## src/rtl/display_frame_sequencer_if.sv

```systemverilog
// ----------------------------------------------------------------------------
// display_frame_sequencer_if
// Groups the request/blink inputs and the digit-mux / shift-register / external
// chain strobes of the display frame sequencer.
//   Requester -> sequencer : en, update_req, refresh_tick, blink_mask[2:0], blink_phase
//   Sequencer -> display   : digit_sel[2:0], seg_en, sr_load, sr_shift,
//                            ext_clk, ext_latch, busy, frame_done
// modport slave  : the sequencer side
// modport master : the side that issues requests and observes the strobes
// ----------------------------------------------------------------------------
interface display_frame_sequencer_if;
    logic       en;
    logic       update_req;
    logic       refresh_tick;
    logic [2:0] blink_mask;
    logic       blink_phase;
    logic [2:0] digit_sel;
    logic       seg_en;
    logic       sr_load;
    logic       sr_shift;
    logic       ext_clk;
    logic       ext_latch;
    logic       busy;
    logic       frame_done;

    modport slave (
        input  en, update_req, refresh_tick, blink_mask, blink_phase,
        output digit_sel, seg_en, sr_load, sr_shift, ext_clk, ext_latch,
               busy, frame_done
    );

    modport master (
        output en, update_req, refresh_tick, blink_mask, blink_phase,
        input  digit_sel, seg_en, sr_load, sr_shift, ext_clk, ext_latch,
               busy, frame_done
    );
endinterface

```

## src/rtl/display_frame_sequencer.sv

```systemverilog
// ----------------------------------------------------------------------------
// display_frame_sequencer
// Sequences one display frame: for each digit select the BCD digit, parallel
// load the digit shift register, clock its bits out to the external chain,
// and after the last digit latch the chain. Frame requests (time update,
// 1 Hz tick, idle keep-alive timer) are arbitrated and requests arriving
// mid-frame collapse into a single pending frame. Blink blanking per digit
// group is applied through seg_en during LOAD.
// Ports:
//   clk      : system clock, rising edge
//   reset_n  : asynchronous active-low reset
//   bus      : display_frame_sequencer_if.slave (requests in, strobes out)
// ----------------------------------------------------------------------------
module display_frame_sequencer #(
    parameter int NUM_DIGITS     = 6,
    parameter int BITS_PER_DIGIT = 8,
    parameter int REFRESH_DIV    = 4096
) (
    input  logic                        clk,
    input  logic                        reset_n,
    display_frame_sequencer_if.slave    bus
);
    localparam int DIG_W = (NUM_DIGITS  > 1) ? $clog2(NUM_DIGITS)  : 1;
    localparam int BIT_W = $clog2(BITS_PER_DIGIT);
    localparam int KA_W  = (REFRESH_DIV > 1) ? $clog2(REFRESH_DIV) : 1;

    localparam logic [DIG_W-1:0] LAST_DIGIT = DIG_W'(NUM_DIGITS - 1);
    localparam logic [BIT_W-1:0] LAST_BIT   = BIT_W'(BITS_PER_DIGIT - 1);
    localparam logic [KA_W-1:0]  KA_LAST    = KA_W'(REFRESH_DIV - 1);

    typedef enum logic [2:0] {
        S_IDLE,
        S_LOAD,
        S_SHIFT_LO,
        S_SHIFT_HI,
        S_LATCH,
        S_DONE
    } state_t;

    state_t             r_state, w_state_nxt;
    logic [DIG_W-1:0]   r_digit, w_digit_nxt;
    logic [BIT_W-1:0]   r_bit,   w_bit_nxt;
    logic               r_pend,  w_pend_nxt;
    logic [KA_W-1:0]    r_ka;

    logic               w_ka_hit;
    logic               w_req;
    logic [1:0]         w_grp;
    logic               w_blank;

    logic [2:0]         w_digit_sel;
    logic               w_seg_en;
    logic               w_sr_load;
    logic               w_sr_shift;
    logic               w_ext_clk;
    logic               w_ext_latch;
    logic               w_frame_done;

    // Keep-alive counter is only ever non-zero in IDLE, so the hit term
    // cannot fire mid-frame.
    assign w_ka_hit = (r_state == S_IDLE) && (r_ka == KA_LAST);
    assign w_req    = bus.update_req | bus.refresh_tick | w_ka_hit;

    // Two digits per blink group: seconds, minutes, hours.
    assign w_grp = 2'(r_digit >> 1);

    always_comb begin
        case (w_grp)
            2'd0:    w_blank = bus.blink_mask[0];
            2'd1:    w_blank = bus.blink_mask[1];
            default: w_blank = bus.blink_mask[2];
        endcase
    end

    always_comb begin
        w_state_nxt  = r_state;
        w_digit_nxt  = r_digit;
        w_bit_nxt    = r_bit;
        w_pend_nxt   = r_pend;
        w_digit_sel  = 3'd0;
        w_seg_en     = 1'b0;
        w_sr_load    = 1'b0;
        w_sr_shift   = 1'b0;
        w_ext_clk    = 1'b0;
        w_ext_latch  = 1'b0;
        w_frame_done = 1'b0;

        case (r_state)
            S_IDLE: begin
                if (bus.en && (w_req || r_pend)) begin
                    w_state_nxt = S_LOAD;
                    w_digit_nxt = '0;
                    w_pend_nxt  = 1'b0;
                end
            end
            S_LOAD: begin
                if (w_req) w_pend_nxt = 1'b1;
                w_sr_load   = 1'b1;
                w_digit_sel = 3'(r_digit);
                w_seg_en    = ~(bus.blink_phase & w_blank);
                w_bit_nxt   = '0;
                w_state_nxt = S_SHIFT_LO;
            end
            S_SHIFT_LO: begin
                if (w_req) w_pend_nxt = 1'b1;
                w_digit_sel = 3'(r_digit);
                w_state_nxt = S_SHIFT_HI;
            end
            S_SHIFT_HI: begin
                if (w_req) w_pend_nxt = 1'b1;
                w_digit_sel = 3'(r_digit);
                w_ext_clk   = 1'b1;
                w_sr_shift  = 1'b1;
                if (r_bit == LAST_BIT) begin
                    w_bit_nxt = '0;
                    if (r_digit == LAST_DIGIT) begin
                        w_state_nxt = S_LATCH;
                    end else begin
                        w_digit_nxt = r_digit + DIG_W'(1);
                        w_state_nxt = S_LOAD;
                    end
                end else begin
                    w_bit_nxt   = r_bit + BIT_W'(1);
                    w_state_nxt = S_SHIFT_LO;
                end
            end
            S_LATCH: begin
                // Bit counter is reused to hold the latch pulse for two cycles.
                if (w_req) w_pend_nxt = 1'b1;
                w_ext_latch = 1'b1;
                if (r_bit == BIT_W'(1)) begin
                    w_bit_nxt   = '0;
                    w_state_nxt = S_DONE;
                end else begin
                    w_bit_nxt   = r_bit + BIT_W'(1);
                end
            end
            S_DONE: begin
                // Pending is consumed here either way: a dropped en discards it.
                w_frame_done = 1'b1;
                w_pend_nxt   = 1'b0;
                w_digit_nxt  = '0;
                if (bus.en && (r_pend || w_req)) w_state_nxt = S_LOAD;
                else                             w_state_nxt = S_IDLE;
            end
            default: begin
                w_state_nxt = S_IDLE;
                w_digit_nxt = '0;
                w_bit_nxt   = '0;
                w_pend_nxt  = 1'b0;
            end
        endcase
    end

    always_ff @(posedge clk or negedge reset_n) begin
        if (!reset_n) begin
            r_state <= S_IDLE;
            r_digit <= '0;
            r_bit   <= '0;
            r_pend  <= 1'b0;
        end else begin
            r_state <= w_state_nxt;
            r_digit <= w_digit_nxt;
            r_bit   <= w_bit_nxt;
            r_pend  <= w_pend_nxt;
        end
    end

    // Counts IDLE cycles with en=1; holds while en=0, clears outside IDLE.
    always_ff @(posedge clk or negedge reset_n) begin
        if (!reset_n) begin
            r_ka <= '0;
        end else if (r_state != S_IDLE || w_state_nxt != S_IDLE) begin
            r_ka <= '0;
        end else if (bus.en) begin
            r_ka <= (r_ka == KA_LAST) ? '0 : r_ka + KA_W'(1);
        end
    end

    assign bus.digit_sel  = w_digit_sel;
    assign bus.seg_en     = w_seg_en;
    assign bus.sr_load    = w_sr_load;
    assign bus.sr_shift   = w_sr_shift;
    assign bus.ext_clk    = w_ext_clk;
    assign bus.ext_latch  = w_ext_latch;
    assign bus.busy       = (r_state != S_IDLE);
    assign bus.frame_done = w_frame_done;

endmodule
```

## src/flat_wrapper.sv

```systemverilog
// flat-port wrapper written by rule: the top's interface ports become plain ports
module display_frame_sequencer_flat 
#(
    parameter int NUM_DIGITS     = 6,
    parameter int BITS_PER_DIGIT = 8,
    parameter int REFRESH_DIV    = 4096
)
  (clk, reset_n, bus_en, bus_update_req, bus_refresh_tick, bus_blink_mask, bus_blink_phase, bus_digit_sel, bus_seg_en, bus_sr_load, bus_sr_shift, bus_ext_clk, bus_ext_latch, bus_busy, bus_frame_done);
  display_frame_sequencer_if bus_i ();
  input  logic clk;
  input  logic reset_n;
  input wire logic [$bits(bus_i.en)-1:0] bus_en;
  input wire logic [$bits(bus_i.update_req)-1:0] bus_update_req;
  input wire logic [$bits(bus_i.refresh_tick)-1:0] bus_refresh_tick;
  input wire logic [$bits(bus_i.blink_mask)-1:0] bus_blink_mask;
  input wire logic [$bits(bus_i.blink_phase)-1:0] bus_blink_phase;
  output wire logic [$bits(bus_i.digit_sel)-1:0] bus_digit_sel;
  output wire logic [$bits(bus_i.seg_en)-1:0] bus_seg_en;
  output wire logic [$bits(bus_i.sr_load)-1:0] bus_sr_load;
  output wire logic [$bits(bus_i.sr_shift)-1:0] bus_sr_shift;
  output wire logic [$bits(bus_i.ext_clk)-1:0] bus_ext_clk;
  output wire logic [$bits(bus_i.ext_latch)-1:0] bus_ext_latch;
  output wire logic [$bits(bus_i.busy)-1:0] bus_busy;
  output wire logic [$bits(bus_i.frame_done)-1:0] bus_frame_done;
  assign bus_i.en = bus_en;
  assign bus_i.update_req = bus_update_req;
  assign bus_i.refresh_tick = bus_refresh_tick;
  assign bus_i.blink_mask = bus_blink_mask;
  assign bus_i.blink_phase = bus_blink_phase;
  assign bus_digit_sel = bus_i.digit_sel;
  assign bus_seg_en = bus_i.seg_en;
  assign bus_sr_load = bus_i.sr_load;
  assign bus_sr_shift = bus_i.sr_shift;
  assign bus_ext_clk = bus_i.ext_clk;
  assign bus_ext_latch = bus_i.ext_latch;
  assign bus_busy = bus_i.busy;
  assign bus_frame_done = bus_i.frame_done;
  display_frame_sequencer #(.NUM_DIGITS(NUM_DIGITS), .BITS_PER_DIGIT(BITS_PER_DIGIT), .REFRESH_DIV(REFRESH_DIV)) u_core (.clk(clk), .reset_n(reset_n), .bus(bus_i));
endmodule
```

## config.mk

```make
export PLATFORM = ihp-sg13g2
export DESIGN_NAME = display_frame_sequencer_flat
export DESIGN_NICKNAME = d
export VERILOG_FILES = /design/src/rtl/display_frame_sequencer_if.sv /design/src/rtl/display_frame_sequencer.sv /design/src/flat_wrapper.sv
export SDC_FILE = /design/constraint.sdc
export NUM_CORES = 1
export LEC_CHECK = 0
export BUFFER_PORTS_ARGS = -buffer_cell sg13g2_buf_4
export CAP_MARGIN = 10
export CORE_UTILIZATION = 57
export CTS_CLUSTER_SIZE = 4
export DETAILED_ROUTE_END_ITERATION = 10
export GPL_ROUTABILITY_DRIVEN = 0
export HOLD_SLACK_MARGIN = 0.1
export PLACE_DENSITY = 0.81
export SYNTH_ARGS = -nofsm -noshare
export SYNTH_HDL_FRONTEND = slang
export SYNTH_SLANG_ARGS = --single-unit
```

## constraint.sdc

```tcl
create_clock -name clk -period 1.6 [get_ports clk]
set_clock_uncertainty 0.2 [all_clocks]
set_input_delay 0.24 -clock clk [delete_from_list [all_inputs] [get_ports clk]]
set_output_delay 0.24 -clock clk [all_outputs]
set_load 0.03 [all_outputs]
```

## ihp-sg13g2_excerpts/config.mk

```make
# Some lines of ihp-sg13g2/config.mk
# The design's config.mk overrides what is set with ?=.
export DONT_USE_CELLS += \
sg13g2_lgcp_1 \
sg13g2_sighold \
sg13g2_slgcp_1 \
sg13g2_dfrbp_2
export CORE_MARGIN ?= 17.5
export PLACE_DENSITY ?= 0.65
export MIN_ROUTING_LAYER    ?= Metal2
export MAX_ROUTING_LAYER    ?= Metal5
```

## ihp-sg13g2_excerpts/tech.lef

```lef
# Some lines of ihp-sg13g2/lef/sg13g2_tech.lef
LAYER Metal1
  TYPE ROUTING ;
  DIRECTION HORIZONTAL ;
  PITCH 0.42 ;
  WIDTH 0.16 ;
END Metal1
LAYER Metal2
  TYPE ROUTING ;
  DIRECTION VERTICAL ;
  PITCH 0.48 ;
  WIDTH 0.20 ;
END Metal2
LAYER Metal3
  TYPE ROUTING ;
  DIRECTION HORIZONTAL ;
  PITCH 0.42 ;
  WIDTH 0.20 ;
END Metal3
LAYER Metal4
  TYPE ROUTING ;
  DIRECTION VERTICAL ;
  PITCH 0.48 ;
  WIDTH 0.20 ;
END Metal4
LAYER Metal5
  TYPE ROUTING ;
  DIRECTION HORIZONTAL ;
  PITCH 0.42 ;
  WIDTH 0.20 ;
END Metal5
# Some lines of ihp-sg13g2/lef/sg13g2_stdcell.lef
SITE CoreSite
  CLASS CORE ;
  SIZE 0.48 BY 3.78 ;
END CoreSite
```

## ihp-sg13g2_excerpts/setRC.tcl

```tcl
# Some lines of ihp-sg13g2/setRC.tcl
# kohm/um and pF/um, for estimates until the routed wires are extracted.
set_layer_rc -layer Metal2 -resistance 2.53519E-03 -capacitance 1.69121E-04
set_layer_rc -layer Metal3 -resistance 1.54329E-03 -capacitance 1.82832E-04
set_layer_rc -layer Metal4 -resistance 6.31424E-04 -capacitance 1.66454E-04
set_layer_rc -layer Metal5 -resistance 6.84051E-04 -capacitance 8.57431E-05
set_wire_rc -signal -resistance 2.07259E-03 -capacitance 1.73072E-04
set_wire_rc -clock -resistance 2.48603E-03 -capacitance 1.44812E-04
```

## ihp-sg13g2_excerpts/cells.lib

```liberty
/* Excerpt of the cell library that the flow read, with its values unchanged. Cells: for some kinds
   of gate, the type with the most instances after synthesis of the first run. It also covers part
   of the worst setup path after layout of the first run. Some of that path's arcs have their delay
   table, in full. The other tables are samples, cut to their first index points. Everything else is
   left out. */
/* ihp-sg13g2/lib/sg13g2_stdcell_typ_1p20V_25C.lib */
library (sg13g2_stdcell_typ_1p20V_25C) {
  delay_model : table_lookup;
  capacitive_load_unit (1,pf);
  leakage_power_unit : "1pW";
  time_unit : "1ns";
  voltage_unit : "1V";
  input_threshold_pct_fall : 50;
  input_threshold_pct_rise : 50;
  nom_temperature : 25;
  nom_voltage : 1.2;
  output_threshold_pct_fall : 50;
  output_threshold_pct_rise : 50;
  slew_lower_threshold_pct_fall : 20;
  slew_lower_threshold_pct_rise : 20;
  slew_upper_threshold_pct_fall : 80;
  slew_upper_threshold_pct_rise : 80;
  operating_conditions (sg13g2_stdcell_typ_1p20V_25C) {
    process : 1;
    temperature : 25;
    voltage : 1.2;
  }
  power_lut_template (POWER_7x7ds1) {
    variable_1 : input_transition_time;
    variable_2 : total_output_net_capacitance;
  }
  lu_table_template (TIMING_DELAY_7x7ds1) {
    variable_1 : input_net_transition;
    variable_2 : total_output_net_capacitance;
  }
  power_lut_template (passive_POWER_7x1ds1) {
    variable_1 : input_transition_time;
  }
  cell (sg13g2_buf_1) {
    area : 7.2576;
    pin (X) {
      direction : "output";
      function : "A";
      max_capacitance : 0.3;
      timing () {
        related_pin : "A";
        timing_sense : positive_unate;
        timing_type : combinational;
        cell_rise (TIMING_DELAY_7x7ds1) {
          index_1 ("0.0186, 0.0966, 0.174, 0.3294, 0.6408, 1.263, 2.5074");
          index_2 ("0.001, 0.0234, 0.039, 0.0648, 0.108, 0.18, 0.3");
          values ( \
            "0.0497009, 0.115315, 0.158891, 0.230819, 0.350969, 0.551218, 0.884669", \
            "0.0829743, 0.149228, 0.192875, 0.26469, 0.385024, 0.585176, 0.91895", \
            "0.103788, 0.170779, 0.214343, 0.286279, 0.406452, 0.606907, 0.940268", \
            "0.132908, 0.202704, 0.246186, 0.317797, 0.437829, 0.63809, 0.971759", \
            "0.172056, 0.249008, 0.292117, 0.363637, 0.483223, 0.683356, 1.01661", \
            "0.224761, 0.315172, 0.358203, 0.429152, 0.5489, 0.747993, 1.08054", \
            "0.295565, 0.406667, 0.45348, 0.525325, 0.64542, 0.845755, 1.1786" \
          );
        }
      }
    }
    pin (A) {
      direction : "input";
      capacitance : 0.00226339;
    }
  }
  cell (sg13g2_dfrbpq_1) {
    area : 48.9888;
    cell_leakage_power : 510.516;
    pin (Q) {
      direction : "output";
      function : "IQ";
      max_capacitance : 0.3;
    }
    pin (CLK) {
      direction : "input";
      capacitance : 0.00276968;
      internal_power () {
        rise_power (passive_POWER_7x1ds1) {
          index_1 ("0.0186, 0.0966");
          values ( \
            "0.0110468, 0.0106605" \
          );
        }
      }
    }
    pin (D) {
      direction : "input";
      capacitance : 0.00141962;
    }
    pin (RESET_B) {
      direction : "input";
      capacitance : 0.00508666;
    }
    ff (IQ,IQN) {
      clear : "RESET_B'";
      clocked_on : "CLK";
      next_state : "D";
    }
  }
  cell (sg13g2_inv_1) {
    area : 5.4432;
    cell_leakage_power : 63.0032;
    pin (Y) {
      direction : "output";
      function : "!(A)";
      max_capacitance : 0.3;
    }
    pin (A) {
      direction : "input";
      capacitance : 0.00286745;
    }
  }
  cell (sg13g2_nand2_1) {
    area : 7.2576;
    cell_leakage_power : 81.2456;
    pin (Y) {
      direction : "output";
      function : "!(A*B)";
      max_capacitance : 0.3;
      timing () {
        related_pin : "B";
        timing_sense : negative_unate;
        timing_type : combinational;
        cell_fall (TIMING_DELAY_7x7ds1) {
          index_1 ("0.0186, 0.0966, 0.174, 0.3294, 0.6408, 1.263, 2.5074");
          index_2 ("0.001, 0.0234, 0.039, 0.0648, 0.108, 0.18, 0.3");
          values ( \
            "0.0350609, 0.128175, 0.191859, 0.297118, 0.473446, 0.766725, 1.25585", \
            "0.0596944, 0.16506, 0.229528, 0.335047, 0.5114, 0.805367, 1.2942", \
            "0.0739712, 0.196359, 0.264002, 0.370969, 0.547623, 0.84148, 1.33094", \
            "0.0923331, 0.247586, 0.323694, 0.43819, 0.618674, 0.913244, 1.40263", \
            "0.116725, 0.327295, 0.421046, 0.55329, 0.750662, 1.05624, 1.54838", \
            "0.151386, 0.445147, 0.56843, 0.735453, 0.970356, 1.31214, 1.83084", \
            "0.202186, 0.606791, 0.781096, 1.00635, 1.30755, 1.72415, 2.31785" \
          );
        }
      }
    }
    pin (A) {
      direction : "input";
      capacitance : 0.00288593;
    }
    pin (B) {
      direction : "input";
      capacitance : 0.00297812;
    }
  }
  cell (sg13g2_nor2_1) {
    area : 7.2576;
    cell_leakage_power : 82.9235;
    pin (Y) {
      direction : "output";
      function : "!(A+B)";
      max_capacitance : 0.3;
      timing () {
        related_pin : "A";
        timing_sense : negative_unate;
        timing_type : combinational;
        cell_fall (TIMING_DELAY_7x7ds1) {
          index_1 ("0.0186, 0.0966, 0.174, 0.3294, 0.6408, 1.263, 2.5074");
          index_2 ("0.001, 0.0234, 0.039, 0.0648, 0.108, 0.18, 0.3");
          values ( \
            "0.025147, 0.0766595, 0.111257, 0.168277, 0.263659, 0.422567, 0.687349", \
            "0.0514367, 0.123247, 0.160424, 0.218452, 0.313842, 0.472716, 0.7375", \
            "0.0665129, 0.158645, 0.202051, 0.265063, 0.362905, 0.521918, 0.786488", \
            "0.0866908, 0.21205, 0.267323, 0.343777, 0.45335, 0.618683, 0.883989", \
            "0.113926, 0.290583, 0.365769, 0.466, 0.602317, 0.793894, 1.07699", \
            "0.148626, 0.400171, 0.507214, 0.64446, 0.829718, 1.07396, 1.41199", \
            "0.191444, 0.541828, 0.697173, 0.897456, 1.15292, 1.49153, 1.93182" \
          );
        }
      }
      internal_power () {
        related_pin : "B";
        rise_power (POWER_7x7ds1) {
          index_1 ("0.0186, 0.0966, 0.174");
          index_2 ("0.001, 0.0234, 0.039");
          values ( \
            "0.00214703, 0.00254861, 0.00255102", \
            "0.00206685, 0.00230515, 0.00233929", \
            "0.00221496, 0.00228389, 0.00230219" \
          );
        }
      }
    }
    pin (A) {
      direction : "input";
      capacitance : 0.00304068;
    }
    pin (B) {
      direction : "input";
      capacitance : 0.00291906;
    }
  }
}
```

* Word-level counts from Yosys, hierarchy flattened
Cells that the tools add are included.
** Word-level totals
- Register bits :: 22
- Logic and storage cells :: 68
** Operators by class
- $add $sub $neg :: 3
- Reduce and logical (&&, ||, !) cells :: 15
- Multiplexer cells :: 26
- Equal/unequal tests :: 14
- Bitwise operators :: 5
** Operator list (number)
- 2-to-1 mux 12 bit :: 3
- 2-to-1 mux 3 bit :: 10
- one-hot mux 3 bit (3 select lines) :: 2
- one-hot mux 3 bit (6 select lines) :: 1
- adder 12 x 1 -> 12 bit, second input constant :: 1
- equality test 12 bit, second input constant :: 1
- equality test 3 bit, second input constant :: 4
- OR reduction 3 bit :: 3
- 2-to-1 mux 1 bit :: 8
- adder 3 x 1 -> 3 bit, second input constant :: 2
- equality test 3 x 1 -> 1 bit, second input constant :: 2
- equality test 3 x 2 -> 1 bit, second input constant :: 2
- nonzero test 3 bit :: 2
- != test 2 x 1 -> 1 bit, second input constant :: 2
- != test 2 bit, second input constant :: 2
- one-hot mux 1 bit (2 select lines) :: 2
- AND reduction 4 bit :: 1
- OR reduction 4 bit :: 1
- logical NOT 3 bit :: 1
- equality test 2 x 1 -> 1 bit, second input constant :: 1
- logical AND 1 bit :: 2
- logical NOT 2 bit :: 1
- logical OR 1 bit :: 2
- NOT 1 bit :: 2
- 4 further kinds :: 5

* Depth between registers and ports, before layout
Gate-level depths: netlist of the first run.
- Depth after elaboration :: 10
- Gate-level depth with buffers :: 7
- Gate-level depth less buffers :: 5

* Worst setup path before layout of the first run
No wires, ideal clock.
- Path kind :: register to output
- From :: register u_core.r_state[1]
- To :: output bus_sr_shift
- Required time :: 1160 ps
- Buffers on the path :: 2
- Cell stages (with the launch flop) :: 6
- Arrival time :: 803 ps
- Setup slack :: 357 ps
- Cell sequence :: dfrbpq_1 -> buf_4 -> nor2b_1 -> nand2_1 -> inv_1 -> buf_1
** Between the ends
- Word-level cells in the longest chain between the ends :: 2
** RTL lines
- start, declared :: line display_frame_sequencer.sv:40 : state_t r_state, w_state_nxt;
- start signal, assigned :: line display_frame_sequencer.sv:162 : r_state <= w_state_nxt;
- equality test 3 x 2 -> 1 bit
- 2-to-1 mux 1 bit
- end, declared :: line flat_wrapper.sv:20 : output wire logic [$bits(bus_i.sr_shift)-1:0] bus_sr_shift;
No other way between the ends.

* Worst setup path in the final report of the first run
- From :: input bus_en
- To :: register u_core.r_ka[3]
** Between the ends
- Word-level cells in the longest chain between the ends :: 6
** RTL lines
- start, declared :: line flat_wrapper.sv:12 : input wire logic [$bits(bus_i.en)-1:0] bus_en;
- logical AND 1 bit :: line display_frame_sequencer.sv:90, display_frame_sequencer.sv:143
- 2-to-1 mux 1 bit or 2-to-1 mux 3 bit (tied branches) :: line display_frame_sequencer.sv:143, display_frame_sequencer.sv:90
- one-hot mux 3 bit (6 select lines) :: line display_frame_sequencer.sv:88 : case (r_state)
- nonzero test 3 bit :: line display_frame_sequencer.sv:173 : end else if (r_state != S_IDLE || w_state_nxt != S_IDLE) begin
- logical OR 1 bit :: line display_frame_sequencer.sv:173
- 2-to-1 mux 12 bit or nonzero test 2 bit (tied branches)
- end signal, assigned :: line display_frame_sequencer.sv:176 : r_ka <= (r_ka == KA_LAST) ? '0 : r_ka + KA_W'(1);
- end, declared :: line display_frame_sequencer.sv:44 : logic [KA_W-1:0] r_ka;
Several ways; a longest one is shown, not always the timed one.
A chain may end at the register's enable or synchronous reset.

* Cells and area after synthesis of the first run, for the excerpt's cell types
** Cells by type
- nor2_1 :: number 23, area of all instances 166.9 sq um
- dfrbpq_1 :: number 22, area of all instances 1077.8 sq um
- nand2_1 :: number 15, area of all instances 108.9 sq um
- inv_1 :: number 9, area of all instances 49.0 sq um
- buf_1 :: number 1, area of all instances 7.3 sq um
- other types (24) :: number 84, area of all instances 947.0 sq um
- all cells :: number 154, area of all instances 2356.8 sq um

* Worst setup path after layout of the first run, arc by arc
With extracted wires. A load is pins plus wire; the timer also models wire resistance, so a delay can differ from the table's value at that load.
** Launch
- Path kind :: input to register
- Input arrival :: 0.2400 ns
** Arcs
- dlygate4sd3_1 :: arc A -> X, edges rise -> rise, wire delay to the input 0.0000 ns, input transition 0.0000 ns, fanout 1, load 0.0051 pF, arc delay 0.3497 ns, arrival at the output 0.5897 ns
- buf_4 :: arc A -> X, edges rise -> rise, wire delay to the input 0.0000 ns, input transition 0.0419 ns, fanout 5, load 0.0254 pF, arc delay 0.1032 ns, arrival at the output 0.6930 ns
- nand2b_1 :: arc B -> Y, edges rise -> fall, wire delay to the input 0.0003 ns, input transition 0.0415 ns, fanout 2, load 0.0114 pF, arc delay 0.0904 ns, arrival at the output 0.7836 ns
- nor4_2 :: arc A -> Y, edges fall -> rise, wire delay to the input 0.0001 ns, input transition 0.0785 ns, fanout 2, load 0.0086 pF, arc delay 0.1766 ns, arrival at the output 0.9603 ns
- nand2_1 :: arc B -> Y, edges rise -> fall, wire delay to the input 0.0000 ns, input transition 0.1498 ns, fanout 1, load 0.0036 pF, arc delay 0.0830 ns, arrival at the output 1.0434 ns
- nand2_1 :: arc A -> Y, edges fall -> rise, wire delay to the input 0.0000 ns, input transition 0.0471 ns, fanout 8, load 0.0354 pF, arc delay 0.1357 ns, arrival at the output 1.1792 ns
- buf_1 :: arc A -> X, edges rise -> rise, wire delay to the input 0.0006 ns, input transition 0.1545 ns, fanout 5, load 0.0193 pF, arc delay 0.1531 ns, arrival at the output 1.3328 ns
- nor2_1 :: arc A -> Y, edges rise -> fall, wire delay to the input 0.0002 ns, input transition 0.0877 ns, fanout 1, load 0.0033 pF, arc delay 0.0556 ns, arrival at the output 1.3886 ns
** At the end point
- Arrival time :: 1.3886 ns
- Required time :: 1.4877 ns
- Setup slack :: 0.0991 ns

==> flow_summary.ini, run 1 <==
[status]
run_status = finished, final reports clean

[sta]
maxSlewViolCount = 0
hold_ws_ns = 0.124
pins_over_their_fanout_limit = 0
max_slew.worst_pin.slew_ns = 0.256
final-hold-violation-count = 0
fmax_mhz = 666
layout_worst_path_cycle_share_pct = 93.8
period_minus_slack_ns = 1.50
max_slew_margin_pct = 89.8
setup-violations-final = 0

[logic_synthesis]
synth_common_cells = sg13g2_nor2_1 (23), sg13g2_dfrbpq_1 (22), sg13g2_nand2_1 (15)
ys_seq_elements = 22
yosys.area_share.xor_xnor_pct = 9.24
syn-mean-instance-area_um2 = 15.3
synth_largest_area_cell = sg13g2_dfrbpq_1
yosys-mux-area-fraction_pct = 0
synth_area_leaders = sg13g2_dfrbpq_1 (46%), sg13g2_nor2_1 (7.1%), sg13g2_xnor2_1 (4.9%)
synth_compound_gate_area_share_pct = 10.0
netlist_instances = 154
yosysSeqAreaShare_pct = 45.7
synth_simple_gate_area_share_pct = 29.5
syn-num-nets = 163
post_synthesis_instance_area_um2 = 2360
yosys_warnings = 1
synth.most_common_cell = sg13g2_nor2_1
synth_top_area_share_pct = 45.7
yosys_most_used_dff = sg13g2_dfrbpq_1
synth_comb_area_leader = simple AND/OR/NAND/NOR gates
post_synth_num_cell_types = 29

[route]
routed-via-count = 1103
wl_metal3_um = 1630
route.antenna.remaining_nets = 0
drt-metal2-wl_um = 2100
dr.pass1.iters = 4
drt_first_iter_violations = 93
drcViolationCount = 0
via_count_normalized_by_instance_count = 5.99
avgRoutedWirePerCell_um = 21.7
metal4_wirelength_from_detailed_routing_um = 253
topRoutingLayerUsed = Metal4
postRouteWirelength_um = 3990

[power_and_ir_drop]
power_density_nw_per_um2 = 340
power.share.switching_pct = 13.5
power.switching_w = 0.000124
p_seq_share_pct = 77.8
p_clk_share_pct = 19.5
leakage_nw = 84.4
vdd.ir_drop.worst_uv = 5630
internal_power_w = 0.000796
p_comb_share_pct = 2.7

[clock_tree]
clock_path_buffers = 2
cts.reportedPaths.clkPinSlew_ns = 0.06
cts_buffer_count = 5
clock_tree.htree_level_count = 2
numClockSinks = 22
worst_skew_pair.late_latency_ns = 0.20
post_cts.repair.setup_buffers = 0
cts-root-buf = sg13g2_buf_2
tritoncts = built

[layout]
finalNetCount = 193
final_cell_area_um2 = 2710
layout-drive-gt1-share_pct = 17.4
synthToLayoutAreaGrowth_pct = 14.9
n_antenna_cell = 0

[worst_hold_path]
min_from = u_core.r_pend
hold_class = reg -> reg

[die]
n_tap_cell = 0
floorplan.die_area_um2 = 9860
core_area_um2 = 3860
initial_core_util_pct = 61.0
die_h_um = 99.3
std_cell_rows = 16
die-width_um = 99.3
pin_count = 19

[worst_setup_path]
worst_setup_path_end_kind = register
setup.worst_path.start = bus_en
crit_path_start_kind = input port
startpoint_of_the_worst_register_to_register_path = u_core.r_state[2]
cp.arrival_ns = 1.39
crit_type = in -> reg
cp_max_fo = 8
crit_required_ns = 1.49

[global_routing]
grt_overflow = 0
grt_max_degree = 9
grt_pass1_wl_um = 6620
gr-usage-all-layers_pct = 6.35
first_global_vias = 1142
grt_antenna_before_repair = 0

[job]
timing.max_cap.violations = 0

[place]
total_half_perimeter_wirelength_after_legalization_and_detailed_placement_um = 3100
port_buffers = 18
place_area_um2 = 2600
[registers in the layout, summed over array words and instances (netlist names)]
signal,cells
u_core.r_digit,3
u_core.r_pend,1
u_core.r_state,3
u_core.r_bit,3
u_core.r_ka,12
[logic make-up after synthesis]
group           Yosys count
compound gates           23
xor+xnor                 15
buf+inv                  15
flops                    22
simple gates             79
[metrics by stage]
step	total power, W	instances	utilization, %	worst slack (ns)	setup TNS, ns
finish	0.000921	184	70.1	0.0991	0
global route	0.000948	184	70.1	-0.00235	-0.00279
CTS	0.000927	184	69.7	0.0425	0
detailed placement	0.000751	175	67.4	0.251	0
global placement	0.000750	175	67.4	0.271	0
floorplan	0.000731	154	-	0.357	0
[per-layer routing]
| metal | global-route usage, % | vias up |
|---|---|---|
| Metal5 | 0 | - |
| Metal4 | 0 | 0 |
| Metal3 | 9.77 | 42 |
| Metal2 | 16.5 | 473 |
| Metal1 | - | 588 |
[timing repair]
item,in CTS,in global routing
gates resized for setup,0,5
hold buffers,2,0
hold endpoints to repair,5,0
endpoints found under the setup margin,0,7
[power by group through the flow]
stage          sequential (W)  clock (W)  combinational [W]
2_1_floorplan        0.000729          0         0.00000180
3_3_place_gp         0.000729          0          0.0000213
3_5_place_dp         0.000729          0          0.0000220
4_1_cts              0.000715   0.000187          0.0000251
5_1_grt              0.000714   0.000207          0.0000272
6_report             0.000716   0.000180          0.0000246
[critical path: stages]
cell and delay (ns):
sg13g2_dlygate4sd3_1 0.35, sg13g2_buf_4 0.10, sg13g2_nand2b_1 0.09, sg13g2_nor4_2 0.18, sg13g2_nand2_1 0.08, sg13g2_nand2_1 0.14
sg13g2_buf_1 0.15, sg13g2_nor2_1 0.06
[final timing paths]
| kind | depth (start not counted) | slack (ns) | to |
|---|---|---|---|
| min | 1 | 0.12 | u_core.r_pend |
| min reg2reg | 1 | 0.12 | u_core.r_pend |
| max in group asynchronous | 3 | 0.51 | u_core.r_ka[1] |
| min in group asynchronous | 2 | 0.40 | u_core.r_digit[1] |
| max | 8 | 0.1 | u_core.r_ka[3] |
| max reg2reg | 6 | 0.18 | u_core.r_ka[4] |
[cell type report]
class / instances / area, µm²
fillers: 200 / 1150
multi-input cells: 117 / 1160
clock inverters: 2 / 10.9
inverters: 10 / 56.2
repair buffers: 28 / 354
flip-flops and latches: 22 / 1080
clock buffers: 5 / 45.4
[placed cells by master (no fill, tap or decap), types with 2 or more instances in the layout]
master,count
sg13g2_a21o_1,4
sg13g2_a21oi_1,8
sg13g2_a22oi_1,4
sg13g2_and2_1,5
sg13g2_buf_1,7
sg13g2_buf_2,6
sg13g2_buf_4,18
sg13g2_dfrbpq_1,22
sg13g2_dlygate4sd3_1,2
sg13g2_inv_1,11
sg13g2_nand2_1,14
sg13g2_nand2b_1,4
sg13g2_nand3_1,8
sg13g2_nand3b_1,2
sg13g2_nand4_1,3
sg13g2_nor2_1,22
sg13g2_nor2_2,2
sg13g2_nor2b_1,5
sg13g2_nor2b_2,2
sg13g2_nor3_1,4
sg13g2_nor4_1,2
sg13g2_o21ai_1,6
sg13g2_xnor2_1,8
sg13g2_xor2_1,7
Power figures use the tool's default switching activity.
==> run 2, diff against run 1 <==
==> constraint.sdc (replaced) <==
create_clock -name clk -period 1.6 [get_ports clk]
set_clock_uncertainty 0.2 [all_clocks]
set_input_delay 0.48 -clock clk [delete_from_list [all_inputs] [get_ports clk]]
set_output_delay 0.48 -clock clk [all_outputs]
set_load 0.03 [all_outputs]
==> flow_summary.ini, run 2 (same netlist as run 1, synthesis figures left out) <==
[sta]
period_minus_slack_ns = 1.71
grt_setup_unrepaired = yes
fmax_mhz = 586
setup-violations-final = 1
hold_ws_ns = 0.124
pins_over_their_fanout_limit = 0
maxSlewViolCount = 0
layout_worst_path_cycle_share_pct = 107
max_slew.worst_pin.slew_ns = 0.251
final-hold-violation-count = 0
max_slew_margin_pct = 90.0
post-route-worst-setup-slack_ns = -0.106

[route]
route.antenna.remaining_nets = 0
via_count_normalized_by_instance_count = 6.10
routed-via-count = 1172
metal4_wirelength_from_detailed_routing_um = 253
avgRoutedWirePerCell_um = 22.1
drt-metal2-wl_um = 2370
drt_first_iter_violations = 161
postRouteWirelength_um = 4250
wl_metal3_um = 1630
drcViolationCount = 0
dr.pass1.iters = 4

[layout]
max_flop_register = u_core.r_ka
final.fill_count = 177
synthToLayoutAreaGrowth_pct = 18.3
layout.cells.most_common_list = sg13g2_nor2_1 (22), sg13g2_dfrbpq_1 (19), sg13g2_buf_4 (17)
layout-drive-gt1-share_pct = 19.8
layout_commonest_cell = sg13g2_nor2_1
fin_cells = 192
max_ffs_per_register = 12
n_antenna_cell = 0
finalNetCount = 201

[clock_tree]
numClockSinks = 22
cts-root-buf = sg13g2_buf_2
tritoncts = built
cts.reportedPaths.clkPinSlew_ns = 0.07
clock_tree.htree_level_count = 2
worst_skew_pair.late_latency_ns = 0.20
clock_path_buffers = 2
cts_buffer_count = 5

[power_and_ir_drop]
report.power.total_w = 0.000927
leakage_nw = 83.8
power_density_nw_per_um2 = 332
vdd.ir_drop.worst_uv = 2580

[global_routing]
grt_antenna_before_repair = 0
grt_pass1_wl_um = 6810
grt_max_degree = 9
grt_overflow = 0
gr-usage-all-layers_pct = 6.35
first_global_vias = 1155

[die]
pin_count = 19
floorplan.die_area_um2 = 9860
die-width_um = 99.3
die_h_um = 99.3
core_area_um2 = 3860
std_cell_rows = 16
n_tap_cell = 0
initial_core_util_pct = 61.0

[worst_setup_path]
worst_setup_path_end_kind = output pin
cp_max_fo = 1
crit_type = in -> out
crit_path_start_kind = input port
setup.worst_path.start = bus_blink_mask[0]
crit_required_ns = 0.92
startpoint_of_the_worst_register_to_register_path = u_core.r_state[2]
cp.arrival_ns = 1.03

[place]
port_buffers = 18
dp_worst_setup_slack_ns = -0.0234
total_half_perimeter_wirelength_after_legalization_and_detailed_placement_um = 3180
place.detailed.instances = 177

[job]
timing.max_cap.violations = 0

[status]
violations = setup timing
run_status = complete, but fails checks

[worst_hold_path]
hold_class = reg -> reg
min_from = u_core.r_pend
-- run 2: changes by cell type in the layout (fill, tap and decap cells not counted), sizes merged --
cell,delta
buf,+10
dlygate4sd3,-2
-- run 2: layout make-up --
type / count / area [µm²] / area share [%]
clock buffers: 5 / 45.4 / 1.63
clock inverters: 2 / 10.9 / 0.390
inverters: 10 / 58.1 / 2.08
multi-input cells: 117 / 1160 / 41.7
flip-flops and latches: 22 / 1080 / 38.8
repair buffers: 36 / 428 / 15.4
-- run 2: worst max-delay path: stages --
cell and delay [ns]:
sg13g2_buf_16 0.05, sg13g2_nor2b_1 0.07, sg13g2_a21oi_1 0.10, sg13g2_o21ai_1 0.11
sg13g2_a21oi_1 0.09, sg13g2_buf_4 0.13
-- run 2: repair_timing --
item                       4_1_cts  5_1_grt
setup endpoints to repair        9        8
resized for setup                4        7
gates cloned                     0        0
hold buffers                     0        0
pin swaps                        1        0
setup buffers                    0        8
-- run 2: final timing paths --
path | endpoint | slack (ns) | depth (start not counted)
worst max-delay path | bus_seg_en | -0.11 | 6
worst min-delay path | u_core.r_pend | 0.12 | 1
worst max register to register | u_core.r_ka[11] | 0.19 | 7
worst min register to register | u_core.r_pend | 0.12 | 1
max in group asynchronous | u_core.r_ka[8] | 0.63 | 2
min in group asynchronous | u_core.r_ka[9] | 0.47 | 2
-- run 2: routing by layer --
layer	up-vias	global-route usage (%)	part of all wire, %
Metal5	-	0	0
Metal1	607	-	-
Metal2	523	17.6	56
Metal4	0	0	6.0
Metal3	42	8.93	38
-- run 2: where the power goes --
group	internal, W	switching [W]	total (W)
Sequential	0.000715	0	0.000715
Combinational	0.0000148	0.0000109	0.0000257
Clock	0.0000664	0.000120	0.000186
Total	0.000797	0.000130	0.000927
-- run 2: stage by stage --
stage	util, %	setup TNS [ns]	cell area [µm²]
2_1_floorplan	-	0	2360
3_3_place_gp	67.8	-0.0167	2620
3_5_place_dp	67.8	-0.0234	2620
4_1_cts	69.5	-0.0429	2680
5_1_grt	72.2	-0.201	2790
6_report	72.2	-0.106	2790
==> run 3, diff against run 2 <==
--- a/config.mk
+++ b/config.mk
@@ -7,6 +7,7 @@
 export LEC_CHECK = 0
 export BUFFER_PORTS_ARGS = -buffer_cell sg13g2_buf_4
 export CAP_MARGIN = 10
+export CORE_MARGIN = 24
 export CORE_UTILIZATION = 57
 export CTS_CLUSTER_SIZE = 4
 export DETAILED_ROUTE_END_ITERATION = 10
==> flow_summary.ini, run 3 (same netlist as run 1, synthesis figures left out) <==
[status]
run_status = complete, but fails checks
violations = setup timing

[worst_setup_path]
worst_setup_path_end_kind = output pin
timing.critical_path.slowest_stage_cell = sg13g2_buf_4
crit_type = in -> out
crit_required_ns = 0.92
cp.arrival_ns = 0.96
cp_max_fo = 1
rr_endpoint = u_core.r_ka[9]
crit_path_start_kind = input port
r2r_slack_ns = 0.27
critical_path_depth = 6
cp_top_family = compound AO/OA/AOI/OAI gates
critical_path.n_buffers_inverters = 2
startpoint_of_the_worst_register_to_register_path = u_core.r_state[2]
critical_path.cell_chain = buf_16, nor2b_2, a21oi_2, o21ai_1, a21oi_1, buf_4
timing.critical_path.slowest_cell_delay_ns = 0.13
worst-r2r-cell-count = 7

[place]
total_half_perimeter_wirelength_after_legalization_and_detailed_placement_um = 3080
place.detailed.instances = 176
place_area_um2 = 2630
dp_worst_setup_slack_ns = -0.0318
port_buffers = 18

[global_routing]
grt_overflow = 0
gr-max-usage-layer = Metal2
grt_use_metal2_pct = 13.3
grt_max_degree = 9
first_global_vias = 1143
grt_antenna_before_repair = 0
grt_pass1_wl_um = 6750
metal4_usage_pct = 0.114
groute.layer.metal3.usage_pct = 6.73
gr-usage-all-layers_pct = 4.83

[layout]
layout.cells.most_common_list = sg13g2_nor2_1 (21), sg13g2_dfrbpq_1 (19), sg13g2_buf_4 (16), sg13g2_buf_1 (16), sg13g2_nand2_1 (13)
layout-drive-gt1-share_pct = 21.9
max_ffs_per_register = 12
finalNetCount = 201
max_flop_register = u_core.r_ka
layout_commonest_cell = sg13g2_nor2_1
fin_cells = 192
synthToLayoutAreaGrowth_pct = 20.0
final_cell_area_um2 = 2830
finalCoreUtilization_pct = 73.3
n_antenna_cell = 0

[sta]
grt_setup_unrepaired = yes
max_slew_margin_pct = 90.8
maxSlewViolCount = 0
final-hold-violation-count = 0
setup-violations-final = 1
fmax_mhz = 612
post-route-worst-setup-slack_ns = -0.0353
pins_over_their_fanout_limit = 0
max_slew.worst_pin.slew_ns = 0.232
hold_ws_ns = 0.120
period_minus_slack_ns = 1.64
layout_worst_path_cycle_share_pct = 102

[clock_tree]
cts.reportedPaths.clkPinSlew_ns = 0.07
worst_skew_pair.late_latency_ns = 0.20
tritoncts = built
numClockSinks = 22
cts-root-buf = sg13g2_buf_2
clock_tree.htree_level_count = 2
cts_buffer_count = 5
clock_path_buffers = 2
cts.hold.buffers_added = 0

[die]
std_cell_rows = 16
pin_count = 19
floorplan.die_area_um2 = 12600
n_tap_cell = 0
die_h_um = 112
initial_core_util_pct = 61.0
core_area_um2 = 3860
die-width_um = 112

[power_and_ir_drop]
p_clk_share_pct = 19.9
p_comb_share_pct = 2.8
internal_power_w = 0.000797
power_density_nw_per_um2 = 327
power.switching_w = 0.000129
vdd.ir_drop.worst_uv = 1890
power.share.switching_pct = 13.9
p_seq_share_pct = 77.3
leakage_nw = 83.8

[route]
drcViolationCount = 0
drt_first_iter_violations = 117
route.antenna.remaining_nets = 0
dr.pass1.iters = 4
postRouteWirelength_um = 4140
avgRoutedWirePerCell_um = 21.6
via_count_normalized_by_instance_count = 6.04
routed-via-count = 1160

[worst_hold_path]
min_from = u_core.r_ka[11]
hold_class = reg -> reg
hold_end = u_core.r_ka[11]
holdPathStages = 2

[job]
timing.max_cap.violations = 0
-- run 3: per-layer routing --
layer | vias up | wire, µm
Metal5 | - | 0
Metal3 | 38 | 1580
Metal2 | 517 | 2370
Metal4 | 0 | 185
Metal1 | 605 | -
-- run 3: worst register-to-register path, stage delays in order, from the launching register on --
cell and delay, ns:
sg13g2_dfrbpq_2 0.23, sg13g2_buf_2 0.12, sg13g2_xor2_1 0.15, sg13g2_nor2_1 0.08, sg13g2_a21oi_1 0.08, sg13g2_nand2_1 0.15, sg13g2_buf_1 0.13, sg13g2_nor2_1 0.07
-- run 3: repair_timing --
action | 4_1_cts | 5_1_grt
setup buffers | 2 | 7
pin swaps | 2 | 3
gates resized for setup | 9 | 8
setup endpoints to repair | 7 | 7
-- run 3: area by class of cell --
type / instances / area (µm²)
clock buffers: 5 / 45.4
fillers: 172 / 1030
multi-input cells: 117 / 1180
inverters: 10 / 58.1
repair buffers: 36 / 450
clock inverters: 2 / 10.9
flip-flops and latches: 22 / 1080
-- run 3: how the worst max path moves through the flow --
stage / from / endpoint
2_1_floorplan: bus_blink_mask[0] / bus_seg_en
3_3_place_gp: bus_blink_mask[0] / bus_seg_en
3_5_place_dp: bus_blink_mask[0] / bus_seg_en
4_1_cts: bus_blink_mask[0] / bus_seg_en
5_1_grt: bus_blink_mask[0] / bus_seg_en
6_report: bus_blink_mask[0] / bus_seg_en
-- run 3: power groups by stage --
stage | sequential, W | combinational, W | clock (W)
floorplan | 0.000729 | 0.00000180 | 0
global placement | 0.000729 | 0.0000207 | 0
detailed placement | 0.000729 | 0.0000213 | 0
CTS | 0.000715 | 0.0000233 | 0.000189
global route | 0.000714 | 0.0000278 | 0.000208
finish | 0.000716 | 0.0000258 | 0.000184
-- run 3: stage by stage --
| stage | setup TNS (ns) | total power, W |
|---|---|---|
| finish | -0.0353 | 0.000926 |
| floorplan | 0 | 0.000731 |
| CTS | -0.0212 | 0.000927 |
| detailed placement | -0.0318 | 0.000750 |
| global route | -0.137 | 0.000950 |
| global placement | -0.0173 | 0.000750 |
